[config.mk]
export PLATFORM = ihp-sg13g2
export DESIGN_NAME = uop_issue_arbiter_flat
export DESIGN_NICKNAME = d
export VERILOG_FILES = /design/src/rtl/uop_pkg.sv /design/src/rtl/uop_issue_arbiter_if.sv /design/src/rtl/uop_fifo.sv /design/src/rtl/uop_issue_arbiter.sv /design/src/flat_wrapper.sv
export SDC_FILE = /design/constraint.sdc
export NUM_CORES = 1
export LEC_CHECK = 0
export BUFFER_PORTS_ARGS = -buffer_cell sg13g2_buf_2
export CORE_ASPECT_RATIO = 1.5
export CORE_MARGIN = 22
export CORE_UTILIZATION = 40
export DETAILED_ROUTE_END_ITERATION = 16
export GPL_ROUTABILITY_DRIVEN = 1
export GPL_TIMING_DRIVEN = 0
export PLACE_DENSITY = 0.6
export SYNTH_ARGS = -nofsm -noshare
export SYNTH_HDL_FRONTEND = slang
export SYNTH_HIERARCHICAL = 1
export SYNTH_SLANG_ARGS = --single-unit
[constraint.sdc]
create_clock -name clk -period 4.3 [get_ports clk]
set_input_delay 0.86 -clock clk [delete_from_list [all_inputs] [get_ports clk]]
set_output_delay 0.86 -clock clk [all_outputs]
set_load 0.02 [all_outputs]
[src/rtl/uop_pkg.sv]
// Shared uop constants, bit positions and source encoding for the issue arbiter.
package uop_pkg;

  localparam int unsigned UOP_W = 20;
  localparam int unsigned T_W   = 16;

  localparam logic [UOP_W-1:0] UOP_NOP = 20'h00A00;

  localparam int unsigned UOP_CHAIN_BIT = 7;
  localparam int unsigned UOP_MEM_A_BIT = 13;
  localparam int unsigned UOP_MEM_B_BIT = 14;

  typedef enum logic {
    SRC_MAIN  = 1'b0,
    SRC_SCHED = 1'b1
  } src_e;

endpackage

[src/rtl/uop_issue_arbiter_if.sv]
// Source push channels and execute-stage outputs of the uop issue arbiter.
interface uop_issue_arbiter_if
  import uop_pkg::*;
#(
  parameter int unsigned UOP_W = uop_pkg::UOP_W,
  parameter int unsigned T_W   = uop_pkg::T_W
);
  logic             s0_valid;
  logic             s0_ready;
  logic [UOP_W-1:0] s0_uop;
  logic [T_W-1:0]   s0_temp;
  logic             s1_valid;
  logic             s1_ready;
  logic [UOP_W-1:0] s1_uop;
  logic [T_W-1:0]   s1_temp;
  logic             mem_busy;
  logic [UOP_W-1:0] uop_next;
  logic [T_W-1:0]   temp_a;
  logic [T_W-1:0]   temp_b;
  logic             next_main;
  logic             next_sched;
  logic             stop;

  modport master (
    output s0_valid, s0_uop, s0_temp, s1_valid, s1_uop, s1_temp, mem_busy,
    input  s0_ready, s1_ready, uop_next, temp_a, temp_b, next_main, next_sched, stop
  );

  modport slave (
    input  s0_valid, s0_uop, s0_temp, s1_valid, s1_uop, s1_temp, mem_busy,
    output s0_ready, s1_ready, uop_next, temp_a, temp_b, next_main, next_sched, stop
  );

endinterface

[src/rtl/uop_fifo.sv]
// Per-source uop FIFO; head entry is combinationally visible, push is refused when full.
module uop_fifo
  import uop_pkg::*;
#(
  parameter int unsigned DEPTH = 4,
  parameter int unsigned WIDTH = UOP_W + T_W
) (
  input  logic             clk,
  input  logic             a_rst,
  input  logic             push,
  input  logic [WIDTH-1:0] push_data,
  input  logic             pop,
  output logic [WIDTH-1:0] head,
  output logic             full,
  output logic             empty
);
  localparam int unsigned AW = $clog2(DEPTH);

  logic [WIDTH-1:0] mem [DEPTH];
  logic [AW-1:0]    wr_ptr_q, rd_ptr_q;
  logic [AW:0]      count_q;
  logic             do_push, do_pop;

  assign full    = (count_q == (AW+1)'(DEPTH));
  assign empty   = (count_q == '0);
  assign do_push = push & ~full;
  assign do_pop  = pop & ~empty;
  assign head    = mem[rd_ptr_q];

  always_ff @(posedge clk or negedge a_rst) begin
    if (!a_rst) begin
      wr_ptr_q <= '0;
      rd_ptr_q <= '0;
      count_q  <= '0;
    end else begin
      if (do_push) wr_ptr_q <= wr_ptr_q + 1'b1;
      if (do_pop)  rd_ptr_q <= rd_ptr_q + 1'b1;
      count_q <= count_q + (AW+1)'(do_push) - (AW+1)'(do_pop);
    end
  end

  always_ff @(posedge clk) begin
    if (do_push) mem[wr_ptr_q] <= push_data;
  end

endmodule

[src/rtl/uop_issue_arbiter.sv]
// Round-robin issue of main/scheduler uops into the execute stage, with chain lock
// and re-presentation of the in-flight uop while the memory unit stalls.
module uop_issue_arbiter
  import uop_pkg::*;
#(
  parameter int unsigned DEPTH = 4,
  parameter int unsigned UOP_W = uop_pkg::UOP_W,
  parameter int unsigned T_W   = uop_pkg::T_W
) (
  input logic                clk,
  input logic                a_rst,
  uop_issue_arbiter_if.slave bus
);
  localparam int unsigned EW = UOP_W + T_W;

  logic [EW-1:0] head [2];
  logic [1:0]    full, empty, pop;

  src_e             rr_q, rr_d;
  logic             lock_valid_q, lock_valid_d;
  src_e             lock_src_q, lock_src_d;
  logic [UOP_W-1:0] sh_uop_q;
  logic [T_W-1:0]   sh_temp_q;
  src_e             sh_src_q;
  logic             sh_valid_q;

  logic             stop, grant;
  src_e             gnt_src;
  logic [UOP_W-1:0] iss_uop;
  logic [T_W-1:0]   iss_temp;

  assign bus.s0_ready = ~full[0];
  assign bus.s1_ready = ~full[1];

  uop_fifo #(.DEPTH(DEPTH), .WIDTH(EW)) u_fifo_main (
    .clk       (clk),
    .a_rst     (a_rst),
    .push      (bus.s0_valid),
    .push_data ({bus.s0_uop, bus.s0_temp}),
    .pop       (pop[0]),
    .head      (head[0]),
    .full      (full[0]),
    .empty     (empty[0])
  );

  uop_fifo #(.DEPTH(DEPTH), .WIDTH(EW)) u_fifo_sched (
    .clk       (clk),
    .a_rst     (a_rst),
    .push      (bus.s1_valid),
    .push_data ({bus.s1_uop, bus.s1_temp}),
    .pop       (pop[1]),
    .head      (head[1]),
    .full      (full[1]),
    .empty     (empty[1])
  );

  always_comb begin
    grant        = 1'b0;
    gnt_src      = SRC_MAIN;
    rr_d         = rr_q;
    lock_valid_d = lock_valid_q;
    lock_src_d   = lock_src_q;
    pop          = '0;
    iss_uop      = UOP_W'(UOP_NOP);
    iss_temp     = '0;
    stop = sh_valid_q & (sh_uop_q[UOP_MEM_A_BIT] | sh_uop_q[UOP_MEM_B_BIT]) & bus.mem_busy;

    if (!stop) begin
      // A locked chain owns the issue slot even when its FIFO has run dry.
      if (lock_valid_q) begin
        grant   = ~empty[lock_src_q];
        gnt_src = lock_src_q;
      end else if (!empty[0] && !empty[1]) begin
        grant   = 1'b1;
        gnt_src = rr_q;
        rr_d    = (rr_q == SRC_MAIN) ? SRC_SCHED : SRC_MAIN;
      end else if (!empty[0]) begin
        grant   = 1'b1;
        gnt_src = SRC_MAIN;
      end else if (!empty[1]) begin
        grant   = 1'b1;
        gnt_src = SRC_SCHED;
      end

      if (grant) begin
        pop[gnt_src]        = 1'b1;
        {iss_uop, iss_temp} = head[gnt_src];
        if (iss_uop[UOP_CHAIN_BIT]) begin
          lock_valid_d = 1'b1;
          lock_src_d   = gnt_src;
        end else begin
          lock_valid_d = 1'b0;
        end
      end
    end

    if (stop) begin
      bus.uop_next   = sh_uop_q;
      bus.temp_a     = sh_temp_q;
      bus.temp_b     = sh_temp_q;
      bus.next_main  = (sh_src_q == SRC_MAIN);
      bus.next_sched = (sh_src_q == SRC_SCHED);
    end else begin
      bus.uop_next   = iss_uop;
      bus.temp_a     = iss_temp;
      bus.temp_b     = iss_temp;
      bus.next_main  = grant & (gnt_src == SRC_MAIN);
      bus.next_sched = grant & (gnt_src == SRC_SCHED);
    end
    bus.stop = stop;
  end

  always_ff @(posedge clk or negedge a_rst) begin
    if (!a_rst) begin
      rr_q         <= SRC_MAIN;
      lock_valid_q <= 1'b0;
      lock_src_q   <= SRC_MAIN;
      sh_uop_q     <= UOP_W'(UOP_NOP);
      sh_temp_q    <= '0;
      sh_src_q     <= SRC_MAIN;
      sh_valid_q   <= 1'b0;
    end else if (!stop) begin
      rr_q         <= rr_d;
      lock_valid_q <= lock_valid_d;
      lock_src_q   <= lock_src_d;
      sh_uop_q     <= iss_uop;
      sh_temp_q    <= iss_temp;
      sh_src_q     <= grant ? gnt_src : SRC_MAIN;
      sh_valid_q   <= grant;
    end
  end

endmodule
[src/flat_wrapper.sv]
// flat-port wrapper written by rule: the top's interface ports become plain ports
module uop_issue_arbiter_flat import uop_pkg::*;
#(
  parameter int unsigned DEPTH = 4,
  parameter int unsigned UOP_W = uop_pkg::UOP_W,
  parameter int unsigned T_W   = uop_pkg::T_W
)
  (clk, a_rst, bus_s0_valid, bus_s0_uop, bus_s0_temp, bus_s1_valid, bus_s1_uop, bus_s1_temp, bus_mem_busy, bus_s0_ready, bus_s1_ready, bus_uop_next, bus_temp_a, bus_temp_b, bus_next_main, bus_next_sched, bus_stop);
  uop_issue_arbiter_if #(.UOP_W(UOP_W), .T_W(T_W)) bus_i ();
  input logic clk;
  input logic a_rst;
  input wire logic [$bits(bus_i.s0_valid)-1:0] bus_s0_valid;
  input wire logic [$bits(bus_i.s0_uop)-1:0] bus_s0_uop;
  input wire logic [$bits(bus_i.s0_temp)-1:0] bus_s0_temp;
  input wire logic [$bits(bus_i.s1_valid)-1:0] bus_s1_valid;
  input wire logic [$bits(bus_i.s1_uop)-1:0] bus_s1_uop;
  input wire logic [$bits(bus_i.s1_temp)-1:0] bus_s1_temp;
  input wire logic [$bits(bus_i.mem_busy)-1:0] bus_mem_busy;
  output wire logic [$bits(bus_i.s0_ready)-1:0] bus_s0_ready;
  output wire logic [$bits(bus_i.s1_ready)-1:0] bus_s1_ready;
  output wire logic [$bits(bus_i.uop_next)-1:0] bus_uop_next;
  output wire logic [$bits(bus_i.temp_a)-1:0] bus_temp_a;
  output wire logic [$bits(bus_i.temp_b)-1:0] bus_temp_b;
  output wire logic [$bits(bus_i.next_main)-1:0] bus_next_main;
  output wire logic [$bits(bus_i.next_sched)-1:0] bus_next_sched;
  output wire logic [$bits(bus_i.stop)-1:0] bus_stop;
  assign bus_i.s0_valid = bus_s0_valid;
  assign bus_i.s0_uop = bus_s0_uop;
  assign bus_i.s0_temp = bus_s0_temp;
  assign bus_i.s1_valid = bus_s1_valid;
  assign bus_i.s1_uop = bus_s1_uop;
  assign bus_i.s1_temp = bus_s1_temp;
  assign bus_i.mem_busy = bus_mem_busy;
  assign bus_s0_ready = bus_i.s0_ready;
  assign bus_s1_ready = bus_i.s1_ready;
  assign bus_uop_next = bus_i.uop_next;
  assign bus_temp_a = bus_i.temp_a;
  assign bus_temp_b = bus_i.temp_b;
  assign bus_next_main = bus_i.next_main;
  assign bus_next_sched = bus_i.next_sched;
  assign bus_stop = bus_i.stop;
  uop_issue_arbiter #(.DEPTH(DEPTH), .UOP_W(UOP_W), .T_W(T_W)) u_core (.clk(clk), .a_rst(a_rst), .bus(bus_i));
endmodule
== Word level (Yosys, flattened, before mapping) ==
Memory sizes are Yosys's and may differ from the RTL's.
Cells that the tools add are included.
Word-level totals
  memory bits (read-only): 0
  bits in registers: 55
  output and inout port bits: 57
  word-level logic and storage cells: 90
  memories kept: 2
  bits in latches: 0
  bits in writable memories: 288
  input port bits: 77
Memories
  u_core.u_fifo_main.mem: words 4, width 36, rd ports 1, clocked after memory_dff 0, write ports 1, RTL line uop_fifo.sv:19  | logic [WIDTH-1:0] mem [DEPTH];
  u_core.u_fifo_sched.mem: words 4, width 36, rd ports 1, clocked after memory_dff 0, write ports 1, RTL line uop_fifo.sv:19
Operators by class
  multiply operators: 0
  add/subtract/negate cells: 8
  divide/modulo/power cells: 0
  $lt $le $gt $ge: 4
  equal/unequal tests: 2
  reductions and logical operators: 9
  shift operators: 0
  bitwise gates (word level): 19
  multiplexer cells: 33
Operators by type and width (count)
  two-way mux 36 bit: 3
  two-way mux 20 bit: 2
  two-way mux 16 bit: 2
  two-way mux 1 bit: 23
  inverter 1 bit: 9
  adder 2 x 1 -> 2 bit (second input constant): 4
  bitwise AND 1 bit: 8
  adder 3 x 1 -> 3 bit: 2
  == test 3 bit (second input constant): 2
  logical NOT 3 bit: 2
  AND reduction 3 bit: 2
  subtractor 3 x 1 -> 3 bit: 2
  less-than comparator 1 x 2 -> 1 bit (second input constant): 2
  two-way mux 2 bit: 2
  greater-or-equal comparator 2 bit (second input constant): 1
  logical AND 1 bit: 2
  logical NOT 1 bit: 2
  inverter 1 -> 2 bit: 1
  AND reduction 2 bit: 1
  demux 1 bit (select 1 bit): 1
  greater-or-equal comparator 1 bit (second input constant): 1
  OR 1 bit: 1

== Logic depth before layout (Yosys ltp) ==
Gate-level depths: netlist (run 1).
  depth in word-level cells: 14
  mapped depth: 13

== Cells and area by module ==
Netlist (run 1), hierarchy kept.
By module, submodules not included
  uop_fifo: area each 12642.7 µm², seq. area each 7397.3 µm², cells an instance 401, instances 2
  uop_issue_arbiter: area each 4338.1 µm², seq. area each 2008.5 µm², cells an instance 281, instances 1

== Least setup slack after synthesis (run 1) ==
Ideal clock, no wire load.
  kind: input to output
  start point: in bus_mem_busy
  end point: out bus_temp_b[10]
  stages: 8
  data arrival time: 1774 ps
  path buffers: 4
  setup slack: 1666 ps
  cells stage by stage: and2_1 -> and2_1 -> buf_4 -> nand2b_1 -> buf_8 -> buf_8 -> o21ai_1 -> buf_1
On the way
  word-level cells in the longest chain between the ends: 2
Ends and longest elaborated chain
  start, declared: RTL line flat_wrapper.sv:18  | input wire logic [$bits(bus_i.mem_busy)-1:0] bus_mem_busy;
  bitwise AND 1 bit: RTL line uop_issue_arbiter.sv:66  | stop = sh_valid_q & (sh_uop_q[UOP_MEM_A_BIT] | sh_uop_q[UOP_MEM_B_BIT]) & bus.mem_busy;
  two-way mux 16 bit
  end, declared: RTL line flat_wrapper.sv:23  | output wire logic [$bits(bus_i.temp_b)-1:0] bus_temp_b;
No other way between the ends.

== Worst setup path after layout (run 1) ==
  start point: reg u_core.u_fifo_main.count_q[1]
  end point: out bus_temp_b[13]
On the way
  word-level cells in the longest chain between the ends: 12
  elaborated cells between the ends (all ways): 20
  those cells by class: mux (15); bitwise (2); reduce/logical (3)
Ends and longest elaborated chain
  start, declared: RTL line uop_fifo.sv:21  | logic [AW:0] count_q;
  start signal, assigned: RTL line uop_fifo.sv:38  | count_q <= count_q + (AW+1)'(do_push) - (AW+1)'(do_pop);
  logical NOT 3 bit (*): RTL line uop_fifo.sv:25  | assign empty = (count_q == '0);
  named net u_core.empty[0]: RTL line uop_issue_arbiter.sv:17  | logic [1:0] full, empty, pop;
  logical NOT 1 bit: RTL line uop_issue_arbiter.sv:73  | end else if (!empty[0] && !empty[1]) begin
  logical AND 1 bit: RTL line uop_issue_arbiter.sv:73
  two-way mux 1 bit: RTL line uop_issue_arbiter.sv:73
  two-way mux 1 bit: RTL line uop_issue_arbiter.sv:70  | if (lock_valid_q) begin
  two-way mux 1 bit: RTL line uop_issue_arbiter.sv:68  | if (!stop) begin
  inverter 1 -> 2 bit (not written as such): RTL line uop_issue_arbiter.sv:87  | {iss_uop, iss_temp} = head[gnt_src];
  two-way mux 36 bit (not written as such) (3 in a row): RTL line uop_issue_arbiter.sv:87
  two-way mux 16 bit (*): RTL line uop_issue_arbiter.sv:85  | if (grant) begin
  two-way mux 16 bit (*)
Mark *: on every way through the listed nets, which the timed path passes. The rest lies on a longest branch. The select of a mux whose other input is x is not followed.

==> results of run 1 <==
[power groups by stage]
stage          logic, mW  registers, mW  clock network (mW)
6_report            5.72           7.07                2.88
5_1_grt             6.19           7.20                3.03
4_1_cts             5.82           7.09                2.92
2_1_floorplan       4.16           6.93                   0
3_3_place_gp        5.57           7.08                   0
3_5_place_dp        5.78           7.12                   0
[cells by family (layout without fill, tap and decap cells)]
family | after synthesis | after routing
mux | 401 | 401
simple gates | 104 | 104
buf+inv | 166 | 429
other cells | 2 | 288
compound gates | 56 | 56
xor+xnor | 11 | 11
flops | 343 | 343
[metal layers]
metal / vias up / part of all wire (%) / GRT usage (%)
Metal1: 4981 / - / -
Metal2: 4158 / 53 / 17.05
Metal3: 32 / 46 / 12.20
Metal4: 0 / 0.93 / 0.06820
Metal5: - / 0 / 0
[path summary, 6_finish.rpt]
| kind | to | startpoint |
|---|---|---|
| setup / recovery | bus_temp_b[13] | u_core/u_fifo_main/count_q[1] |
| hold / removal | u_core/sh_uop_q[12] | u_core/sh_uop_q[12] |
| setup reg to reg | u_core/u_fifo_sched/count_q[2] | u_core/u_fifo_main/count_q[1] |
| hold reg to reg | u_core/sh_uop_q[12] | u_core/sh_uop_q[12] |
| max in group asynchronous | u_core/sh_temp_q[2] | a_rst |
| min in group asynchronous | u_core/u_fifo_sched/wr_ptr_q[1] | a_rst |
[flip-flops by register name, indices dropped and copies added (netlist names), 2 cells and up]
signal and count:
u_core/u_fifo_sched/rd_ptr_q 2, u_core/sh_uop_q 20, u_core/sh_temp_q 16, u_core/u_fifo_main/count_q 3, u_core/u_fifo_sched/count_q 3, u_core/u_fifo_main/mem 144, u_core/u_fifo_sched/mem 144, u_core/u_fifo_main/rd_ptr_q 2
u_core/u_fifo_main/wr_ptr_q 2, u_core/u_fifo_sched/wr_ptr_q 2
[through the flow]
step	instance area, sq um	worst slack [ns]	util [%]	cells
2_1_floorplan	31700	1.666	-	1369
3_3_place_gp	32890	1.508	45.10	1500
3_5_place_dp	33420	1.035	45.83	1574
4_1_cts	36020	0.8672	49.39	1632
5_1_grt	36020	0.7266	49.39	1632
6_report	36020	0.9842	49.39	1632
[layout by cell type (no fill, tap or decap), types with 4 or more instances in the layout]
cell      count
nor3_1        8
mux2_2       12
a21oi_1       4
dfrbpq_1    343
nor2b_1       5
nand2_1      40
a21o_1        5
nor2_1       13
o21ai_1      40
tiehi       288
a22oi_1       4
buf_8        26
xnor2_1       9
nand2b_1      5
nand3_1       4
nand2_2       4
mux4_1       72
buf_1       103
mux2_1      317
inv_1        76
or2_1         4
buf_4         6
and2_1       10
buf_2       137
buf_16       81
[cell type report]
class	instances	area (sq um)	share of cell area, %
flip-flops and latches	343	16800	46.66
multi-input cells	572	10340	28.72
repair buffers	205	1725	4.791
plain buffers	91	2054	5.703
clock inverters	1	5.443	0.01511
clock buffers	57	2586	7.179
inverters	75	408.2	1.134
tie cells	288	2090	5.804
[tightest hold or removal path, stage by stage, from the launching register on]
cell and delay [ns]:
dfrbpq_1 0.16, nand2_1 0.03, o21ai_1 0.06
==> flow_metrics.py, run 1 <==
metrics = {
    "power": {
        "p_leak_nw": 2608,
        "ir_drop_mv": 3.975,
        "p_total_mw": 15.67,
        "p_switching_mw": 3.975,
        "power_frac_comb_pct": 36.5,
        "p_clk_share_pct": 18.4,
        "switching_share_pct": 25.36,
        "pwr-share-seq_pct": 45.1,
        "power_density_nw_per_um2": 435.2,
        "p_int_mw": 11.70,
    },
    "drt": {
        "post-route-drc-count": 0,
        "vias_per_cell": 5.619,
        "wl_metal2_um": 29050,
        "drtIter0Drc": 300,
        "metal4_length_um": 512,
        "vias": 9171,
        "drtPass1Iterations": 4,
        "drt_wl_total_um": 55220,
        "wl_per_cell_um": 33.83,
        "wl_metal3_um": 25650,
        "final_antenna_net_count": 0,
    },
    "setup_path": {
        "reg2reg_slack_ns": 1.66,
        "cpMaxStageDelayCell": "nor3_1",
        "crit_chain": "buf_16 -> nor3_1 -> mux2_1 -> a21oi_1 -> nand2b_1 -> buf_8 -> buf_1 -> buf_8 -> buf_1 -> o21ai_1 -> buf_1 -> buf_2",
        "worst-path-stages": 12,
        "endpoint_kind": "primary output",
        "required_ns": 3.44,
        "critPathMostFrequentCell": "buf_1",
        "worst_path_largest_cell_delay_ns": 0.41,
        "timing.critical_path.buf_inv": 7,
        "reg2reg_depth": 16,
        "crit_path_max_fanout": 8,
        "worstPathArrival_ns": 2.46,
        "path_delay_family": "buffers and inverters",
        "worst_setup_path_start_kind": "register",
        "critPathKind": "register to primary output",
    },
    "clocking": {
        "clk_pin_slew_ns": 0.02,
        "clk_latency_ns": 0.27,
        "cts_resized": 0,
        "hold_buffers": 0,
        "cts.sinks": 343,
        "cts_tree": "built",
        "cts_buffers": 52,
        "cts_root_buf": "buf_16",
        "ctsLongestPathBuffers": 3,
        "ctsHtreeMaxLevel": 3,
        "postCtsSetupRepairBufs": 0,
    },
    "global_routing": {
        "grt_pass1_vias": 10340,
        "gr-total-overflow": 0,
        "grt_use_total_pct": 7.224,
        "antenna_found_initial": 0,
        "grt_pass1_wl_um": 80860,
        "grt_max_degree": 9,
    },
    "sta": {
        "finalSetupViolations": 0,
        "final.period_utilization_pct": 77.11,
        "worst_slew_pin_slew_ns": 0.5047,
        "max_clock_freq_mhz": 301.6,
        "final-max-slew-violation-count": 0,
        "clock_skew_ns": 0.004700,
        "slew_headroom_pct": 79.87,
        "rsz0062_at_grt": "false",
        "finalSetupTns_ns": 0,
        "fin_crit_ns": 3.316,
        "finalHoldViolations": 0,
        "fin_hold_ws_ns": 0.2951,
        "fanout_violations": 0,
    },
    "cells_and_area": {
        "nets": 1705,
        "diodes": 0,
        "area_growth_pct": 21.58,
        "layout-drive-gt1-share_pct": 16.79,
        "nFillCells": 3886,
    },
    "logic_synthesis": {
        "synth_xor_area_share_pct": 0.5390,
        "synth_cells": 1083,
        "yosysTopAreaCell": "dfrbpq_1",
        "synth-compound-area-share_pct": 1.855,
        "ys_top_cells_by_area": "dfrbpq_1 (57%), mux2_1 (19%), mux4_1 (9.3%)",
        "synth_top_area_share_pct": 56.72,
        "synth_seq_area_share_pct": 56.72,
        "yosysWarnings": 6,
        "synthFlopType": "dfrbpq_1",
        "synth_comb_area_leader": "multiplexers",
        "synth_common_cells": "dfrbpq_1 (343), mux2_1 (317), inv_1 (75), mux4_1 (72)",
        "ys_types": 34,
        "syn-cell-area_sq_um": 29620,
        "synth_seq_cells": 343,
        "synthSimpleGateAreaFrac_pct": 3.038,
        "muxShareOfSynthArea_pct": 29.49,
        "yosys.cell_count.top_type": "dfrbpq_1",
        "syn_avg_cell_area_sq_um": 27.35,
    },
    "placed_design": {
        "port_buffers": 131,
        "gp_congestion": 0.5136,
        "dp_hpwl_um": 43060,
    },
    "floorplanning": {
        "core_sq_um": 72930,
        "nWellTaps": 0,
        "row_count": 87,
        "die_y_um": 377.3,
        "dieArea_sq_um": 100400,
        "start_util_pct": 40.62,
        "die_x_um": 266.2,
        "pin_count": 134,
    },
    "min_path": {
        "hp-class": "register to register",
        "whs_path_depth": 2,
    },
    "flow_run": {
        "cap_violations": 0,
    },
    "status": {
        "status": "finished clean",
    },
}
Note: power is estimated with default switching activity, not from simulation.
==> inputs of run 2 (changes only) <==
PLACE_DENSITY = 0.62   (was 0.6)
clock period = 2.78 ns   (was 4.3 ns; I/O delays follow)
==> run 2 against run 1 <==
Design area rose by 0.24%. Largest cell class unchanged. Via count rose by 1.8%. Clock skew decreased by 0.00079 ns. Wire length is 0.42% lower. First-iteration DRC count is 3.3% lower. Critical path type unchanged. Power grew 55%. Sequential power rose by 54%. Clock power up 56%. Utilization up 0.12 points. Flip-flop and latch count unchanged. Hold slack got worse by 0.016 ns.
==> flow_metrics.py, run 2 (same netlist as run 1, synthesis figures left out) <==
metrics = {
    "sta": {
        "final.period_utilization_pct": 92.91,
        "rsz0062_at_grt": "false",
        "worst_slew_pin_slew_ns": 0.4610,
        "fanout_violations": 0,
        "clock_skew_ns": 0.003911,
        "fin_crit_ns": 2.583,
        "finalHoldViolations": 0,
        "fin_hold_ws_ns": 0.2791,
        "max_clock_freq_mhz": 387.1,
        "final-max-slew-violation-count": 0,
        "finalSetupViolations": 0,
        "slew_headroom_pct": 81.61,
    },
    "placed_design": {
        "dp.cells": 1575,
        "port_buffers": 131,
        "dp_hpwl_um": 42830,
        "gp_congestion": 0.5028,
        "placed_area_sq_um": 33430,
    },
    "clocking": {
        "ctsLongestPathBuffers": 3,
        "ctsHtreeMaxLevel": 3,
        "clk_latency_ns": 0.27,
        "hold_buffers": 0,
        "cts_root_buf": "buf_16",
        "cts_tree": "built",
        "cts.sinks": 343,
        "cts_buffers": 52,
        "clk_pin_slew_ns": 0.02,
    },
    "setup_path": {
        "critPathKind": "register to primary output",
        "crit_path_max_fanout": 8,
        "timing.rr.start": "u_core/u_fifo_main/count_q[0]",
        "reg2reg_slack_ns": 0.57,
        "required_ns": 2.22,
        "crit_chain": "buf_1 -> buf_8 -> buf_2 -> buf_4 -> buf_4 -> mux4_1 -> inv_1 -> mux2_1 -> o21ai_1 -> buf_2",
        "timing.rr.end": "u_core/u_fifo_sched/count_q[2]",
        "cpMaxStageDelayCell": "mux4_1",
        "worstPathArrival_ns": 2.03,
        "worst_path_largest_cell_delay_ns": 0.26,
        "endpoint_kind": "primary output",
        "worst_setup_path_start_kind": "register",
        "crit_end": "bus_uop_next[7]",
        "reg2reg_depth": 17,
        "crit_path_start": "u_core/u_fifo_sched/rd_ptr_q[0]",
    },
    "cells_and_area": {
        "final_common_cell": "dfrbpq_1",
        "diodes": 0,
        "area_growth_pct": 21.87,
        "fin_cells": 1635,
        "layout-drive-gt1-share_pct": 17.68,
        "layout_common_cells": "dfrbpq_1 (343), mux2_1 (317), tiehi (288)",
        "top_regs": "u_core/u_fifo_main/mem: 144 flops, u_core/u_fifo_sched/mem: 144 flops, u_core/sh_uop_q: 20 flops",
        "nets": 1708,
        "final_cell_area_sq_um": 36100,
        "nFillCells": 3913,
    },
    "power": {
        "p_total_mw": 24.32,
        "ir_drop_mv": 7.390,
        "power_density_nw_per_um2": 673.6,
        "switching_share_pct": 25.49,
        "p_switching_mw": 6.198,
        "p_clk_share_pct": 18.4,
        "p_int_mw": 18.12,
        "power_frac_comb_pct": 36.6,
        "pwr-share-seq_pct": 45.0,
        "p_leak_nw": 2598,
    },
    "drt": {
        "wl_metal3_um": 25860,
        "vias_per_cell": 5.708,
        "post-route-drc-count": 0,
        "drtPass1Iterations": 4,
        "wl_metal2_um": 28950,
        "vias": 9333,
        "wl_per_cell_um": 33.63,
        "drt_wl_total_um": 54990,
        "drtIter0Drc": 290,
        "metal4_length_um": 183,
        "final_antenna_net_count": 0,
    },
    "floorplanning": {
        "nWellTaps": 0,
        "die_y_um": 377.3,
        "row_count": 87,
        "core_sq_um": 72930,
        "dieArea_sq_um": 100400,
        "pin_count": 134,
        "start_util_pct": 40.62,
        "die_x_um": 266.2,
    },
    "global_routing": {
        "grt_max_degree": 9,
        "grt_util_metal2_pct": 17.08,
        "grt_pass1_vias": 10480,
        "grt_use_total_pct": 7.203,
        "antenna_found_initial": 0,
        "gr-total-overflow": 0,
        "use_metal3_pct": 12.16,
        "grt_pass1_wl_um": 81100,
        "use_metal4_pct": 0,
        "busiest_layer": "Metal2",
    },
    "status": {
        "status": "finished clean",
    },
    "min_path": {
        "hp-class": "register to register",
    },
    "flow_run": {
        "cap_violations": 0,
    },
}
[run 2: changes by cell type in the layout (fill, tap and decap cells not counted), sizes merged]
cell and change:
buf +3
[run 2: repair_timing]
action	4_1_cts	5_1_grt
pin swaps	0	1
setup endpoints to repair	47	15
setup buffers	0	2
resized for setup	9	7
[run 2: worst min path at each step]
stage / startpoint / cells past startpoint / slack [ns] / to
2_1_floorplan: u_core/rr_q / 1 / 0.26 / u_core/rr_q
3_3_place_gp: u_core/rr_q / 1 / 0.27 / u_core/rr_q
3_5_place_dp: u_core/rr_q / 1 / 0.27 / u_core/rr_q
4_1_cts: u_core/rr_q / 1 / 0.28 / u_core/rr_q
5_1_grt: u_core/rr_q / 1 / 0.29 / u_core/rr_q
6_report: u_core/rr_q / 1 / 0.28 / u_core/rr_q
[run 2: cell type report]
class	count	area, sq um	share of cell area (%)
sequential	343	16800	46.54
multi-input combinational	572	10360	28.69
clock buffer	57	2586	7.162
tie	288	2090	5.790
buffer	91	2054	5.689
timing repair buffer	208	1796	4.976
inverter	75	408.2	1.131
clock inverter	1	5.443	0.01508
[run 2: layer usage]
| layer | vias to the layer above | share of wire (%) |
|---|---|---|
| Metal1 | 4993 | - |
| Metal4 | 0 | 0.33 |
| Metal3 | 39 | 47 |
| Metal2 | 4301 | 53 |
| Metal5 | - | 0 |
[run 2: metrics by stage]
stage / TNS (ns) / worst slack (ns) / utilization (%)
after global placement: 0 / 0.4859 / 45.10
after CTS: 0 / 0.04427 / 49.43
after floorplan: 0 / 0.7536 / -
after detailed placement: -0.03625 / -0.03625 / 45.84
final: 0 / 0.1970 / 49.50
after global routing: 0 / 0.02211 / 49.50
[run 2: power by group through the flow]
stage          sequential, mW  combinational [mW]  clock (mW)
2_1_floorplan            10.7                6.44           0
3_3_place_gp             10.9                8.59           0
3_5_place_dp             11.0                8.93           0
4_1_cts                  11.0                8.99        4.53
5_1_grt                  11.1                9.58        4.69
6_report                 10.9                8.90        4.48
[run 2: critical path, delay by kind of cell, from the launching register on]
kind,cells,cell delay [ns]
buffers and inverters,7,0.98
muxes,2,0.41
AOI/OAI and AO/OA,1,0.18
DFF,1,0.16
==> inputs of run 3 (changes only) <==
CORE_UTILIZATION = 54   (was 40)
PLACE_DENSITY = 0.8   (was 0.62)
==> run 3 against run 2 <==
Sequential share of layout area about the same. Critical path depth increased by 2. First-iteration DRC count increased by 35%. Flip-flop and latch count unchanged. Count of clock-buffer cells in the layout unchanged. Clock skew increased by 0.0048 ns. Register-to-register slack got worse by 0.03 ns. Hold slack improved by 0.012 ns. Maximum frequency decreased by 0.33%. Via count increased by 1.9%. Largest power group unchanged. Clock power about the same. Non-clock buffer count increased by 2.
==> flow_metrics.py, run 3 (same netlist as run 1, synthesis figures left out) <==
metrics = {
    "status": {
        "status": "finished clean",
    },
    "global_routing": {
        "grt_util_metal2_pct": 24.89,
        "antenna_found_initial": 0,
        "grt_pass1_wl_um": 81250,
        "grt_max_degree": 9,
        "gr-total-overflow": 0,
        "grt_pass1_vias": 10520,
        "busiest_layer": "Metal2",
        "grt_use_total_pct": 9.278,
        "use_metal3_pct": 13.47,
        "use_metal4_pct": 0.03396,
    },
    "drt": {
        "wl_metal3_um": 22260,
        "wl_metal2_um": 31890,
        "drtPass1Iterations": 4,
        "drt_wl_total_um": 54710,
        "final_antenna_net_count": 0,
        "vias_per_cell": 5.809,
        "post-route-drc-count": 0,
        "vias": 9510,
        "metal4_length_um": 559,
        "wl_per_cell_um": 33.42,
        "drtIter0Drc": 392,
    },
    "setup_path": {
        "crit_path_max_fanout": 8,
        "worstPathArrival_ns": 2.04,
        "worst_path_largest_cell_delay_ns": 0.22,
        "critPathKind": "register to primary output",
        "timing.critical_path.buf_inv": 7,
        "cpMaxStageDelayCell": "nor3_2",
        "crit_chain": "buf_16 -> nor3_2 -> mux2_1 -> a21oi_1 -> nand2b_1 -> buf_8 -> buf_2 -> buf_8 -> buf_1 -> o21ai_1 -> buf_1 -> buf_2",
        "required_ns": 2.22,
        "endpoint_kind": "primary output",
        "path_delay_family": "buffers and inverters",
        "worst_setup_path_start_kind": "register",
    },
    "power": {
        "p_switching_mw": 6.237,
        "pwr-share-seq_pct": 45.1,
        "p_leak_nw": 1447,
        "switching_share_pct": 25.60,
        "power_density_nw_per_um2": 674.9,
        "p_int_mw": 18.13,
        "p_clk_share_pct": 18.3,
        "power_frac_comb_pct": 36.6,
        "ir_drop_mv": 16.60,
    },
    "sta": {
        "fanout_violations": 0,
        "rsz0062_at_grt": "false",
        "slew_headroom_pct": 82.12,
        "final.period_utilization_pct": 93.22,
        "finalHoldViolations": 0,
        "clock_skew_ns": 0.008728,
        "final-max-slew-violation-count": 0,
        "worst_slew_pin_slew_ns": 0.4482,
        "finalSetupViolations": 0,
        "max_clock_freq_mhz": 385.9,
        "fin_crit_ns": 2.592,
        "setup_slack_ns": 0.1884,
    },
    "clocking": {
        "cts_buffers": 52,
        "cts_tree": "built",
        "cts.sinks": 343,
        "ctsHtreeMaxLevel": 3,
        "hold_buffers": 0,
        "ctsLongestPathBuffers": 3,
        "clk_pin_slew_ns": 0.02,
        "clk_latency_ns": 0.28,
        "cts_root_buf": "buf_16",
    },
    "cells_and_area": {
        "area_growth_pct": 21.88,
        "multi_input_area_sq_um": 10360,
        "nFillCells": 2328,
        "fin_cells": 1637,
        "diodes": 0,
        "layout_common_cells": "dfrbpq_1 (343), mux2_1 (317), tiehi (288)",
        "final_common_cell": "dfrbpq_1",
        "top_regs": "u_core/u_fifo_main/mem: 144 flops, u_core/u_fifo_sched/mem: 144 flops, u_core/sh_uop_q: 20 flops",
        "layout-drive-gt1-share_pct": 17.59,
        "nets": 1710,
        "final-seq-area_sq_um": 16800,
    },
    "min_path": {
        "hp-class": "register to register",
    },
    "flow_run": {
        "cap_violations": 0,
    },
    "floorplanning": {
        "core_sq_um": 54160,
        "dieArea_sq_um": 77830,
        "start_util_pct": 54.70,
        "die_y_um": 330.9,
        "nWellTaps": 0,
        "pin_count": 134,
        "die_x_um": 235.2,
        "row_count": 75,
    },
    "placed_design": {
        "gp_congestion": 0.5283,
        "dp_hpwl_um": 42670,
        "dp.cells": 1575,
        "pre_cts_ws_ns": -0.1386,
        "port_buffers": 131,
    },
}
## run 3: cell types whose count changed in the layout (fill, tap and decap cells not counted), sizes merged
cell / delta
buf: +2
## run 3: layer usage
layer   part of all wire [%]  vias to the layer above
Metal3                    41                       80
Metal1                     -                     5002
Metal4                   1.0                        0
Metal2                    58                     4428
Metal5                     0                        -
## run 3: final timing paths
kind | startpoint | endpoint | slack (ns) | cells past startpoint
max | u_core/u_fifo_main/count_q[0] | bus_temp_b[14] | 0.19 | 12
min | u_core/sh_uop_q[11] | u_core/sh_uop_q[11] | 0.29 | 2
max reg2reg | u_core/u_fifo_main/count_q[0] | u_core/u_fifo_sched/count_q[2] | 0.54 | 16
min reg2reg | u_core/sh_uop_q[11] | u_core/sh_uop_q[11] | 0.29 | 2
max in group asynchronous | a_rst | u_core/lock_src_q | 1.38 | 5
min in group asynchronous | a_rst | u_core/u_fifo_sched/rd_ptr_q[1] | 0.93 | 3
## run 3: final cells by class
type / instances / share of cell area (%)
plain buffers: 91 / 5.689
clock buffers: 57 / 7.161
clock inverters: 1 / 0.01508
inverters: 75 / 1.131
multi-input cells: 572 / 28.69
flip-flops and latches: 343 / 46.54
tie cells: 288 / 5.789
repair buffers: 210 / 4.985
## run 3: tightest hold or removal path, cell delays in order, from the launching register on
cell      delay (ns)
dfrbpq_1        0.18
nand2_1         0.04
o21ai_1         0.04
## run 3: timing repair
item	in CTS	in global routing
gates resized for setup	10	6
endpoints found under the setup margin	46	33
pin swaps	0	3
setup buffers	0	4
## run 3: power by group through the flow
stage               Sequential (mW)  Combinational, mW  Clock (mW)
global placement               10.9               8.45           0
detailed placement             11.0               8.90           0
floorplan                      10.7               6.44           0
finish                         11.0               8.92        4.45
CTS                            11.0               8.96        4.47
global route                   11.2               9.56        4.64
## run 3: metrics by stage
step	power [mW]	setup TNS, ns	instance area [sq um]	util (%)	hold WS [ns]
6_report	24.37	0	36100	66.66	0.2913
5_1_grt	25.36	0	36100	66.66	0.3073
4_1_cts	24.43	-0.05793	36050	66.56	0.2857
3_5_place_dp	19.95	-0.1700	33430	61.73	0.2843
3_3_place_gp	19.39	0	32890	60.72	0.2705
2_1_floorplan	17.16	0	31700	-	0.2581
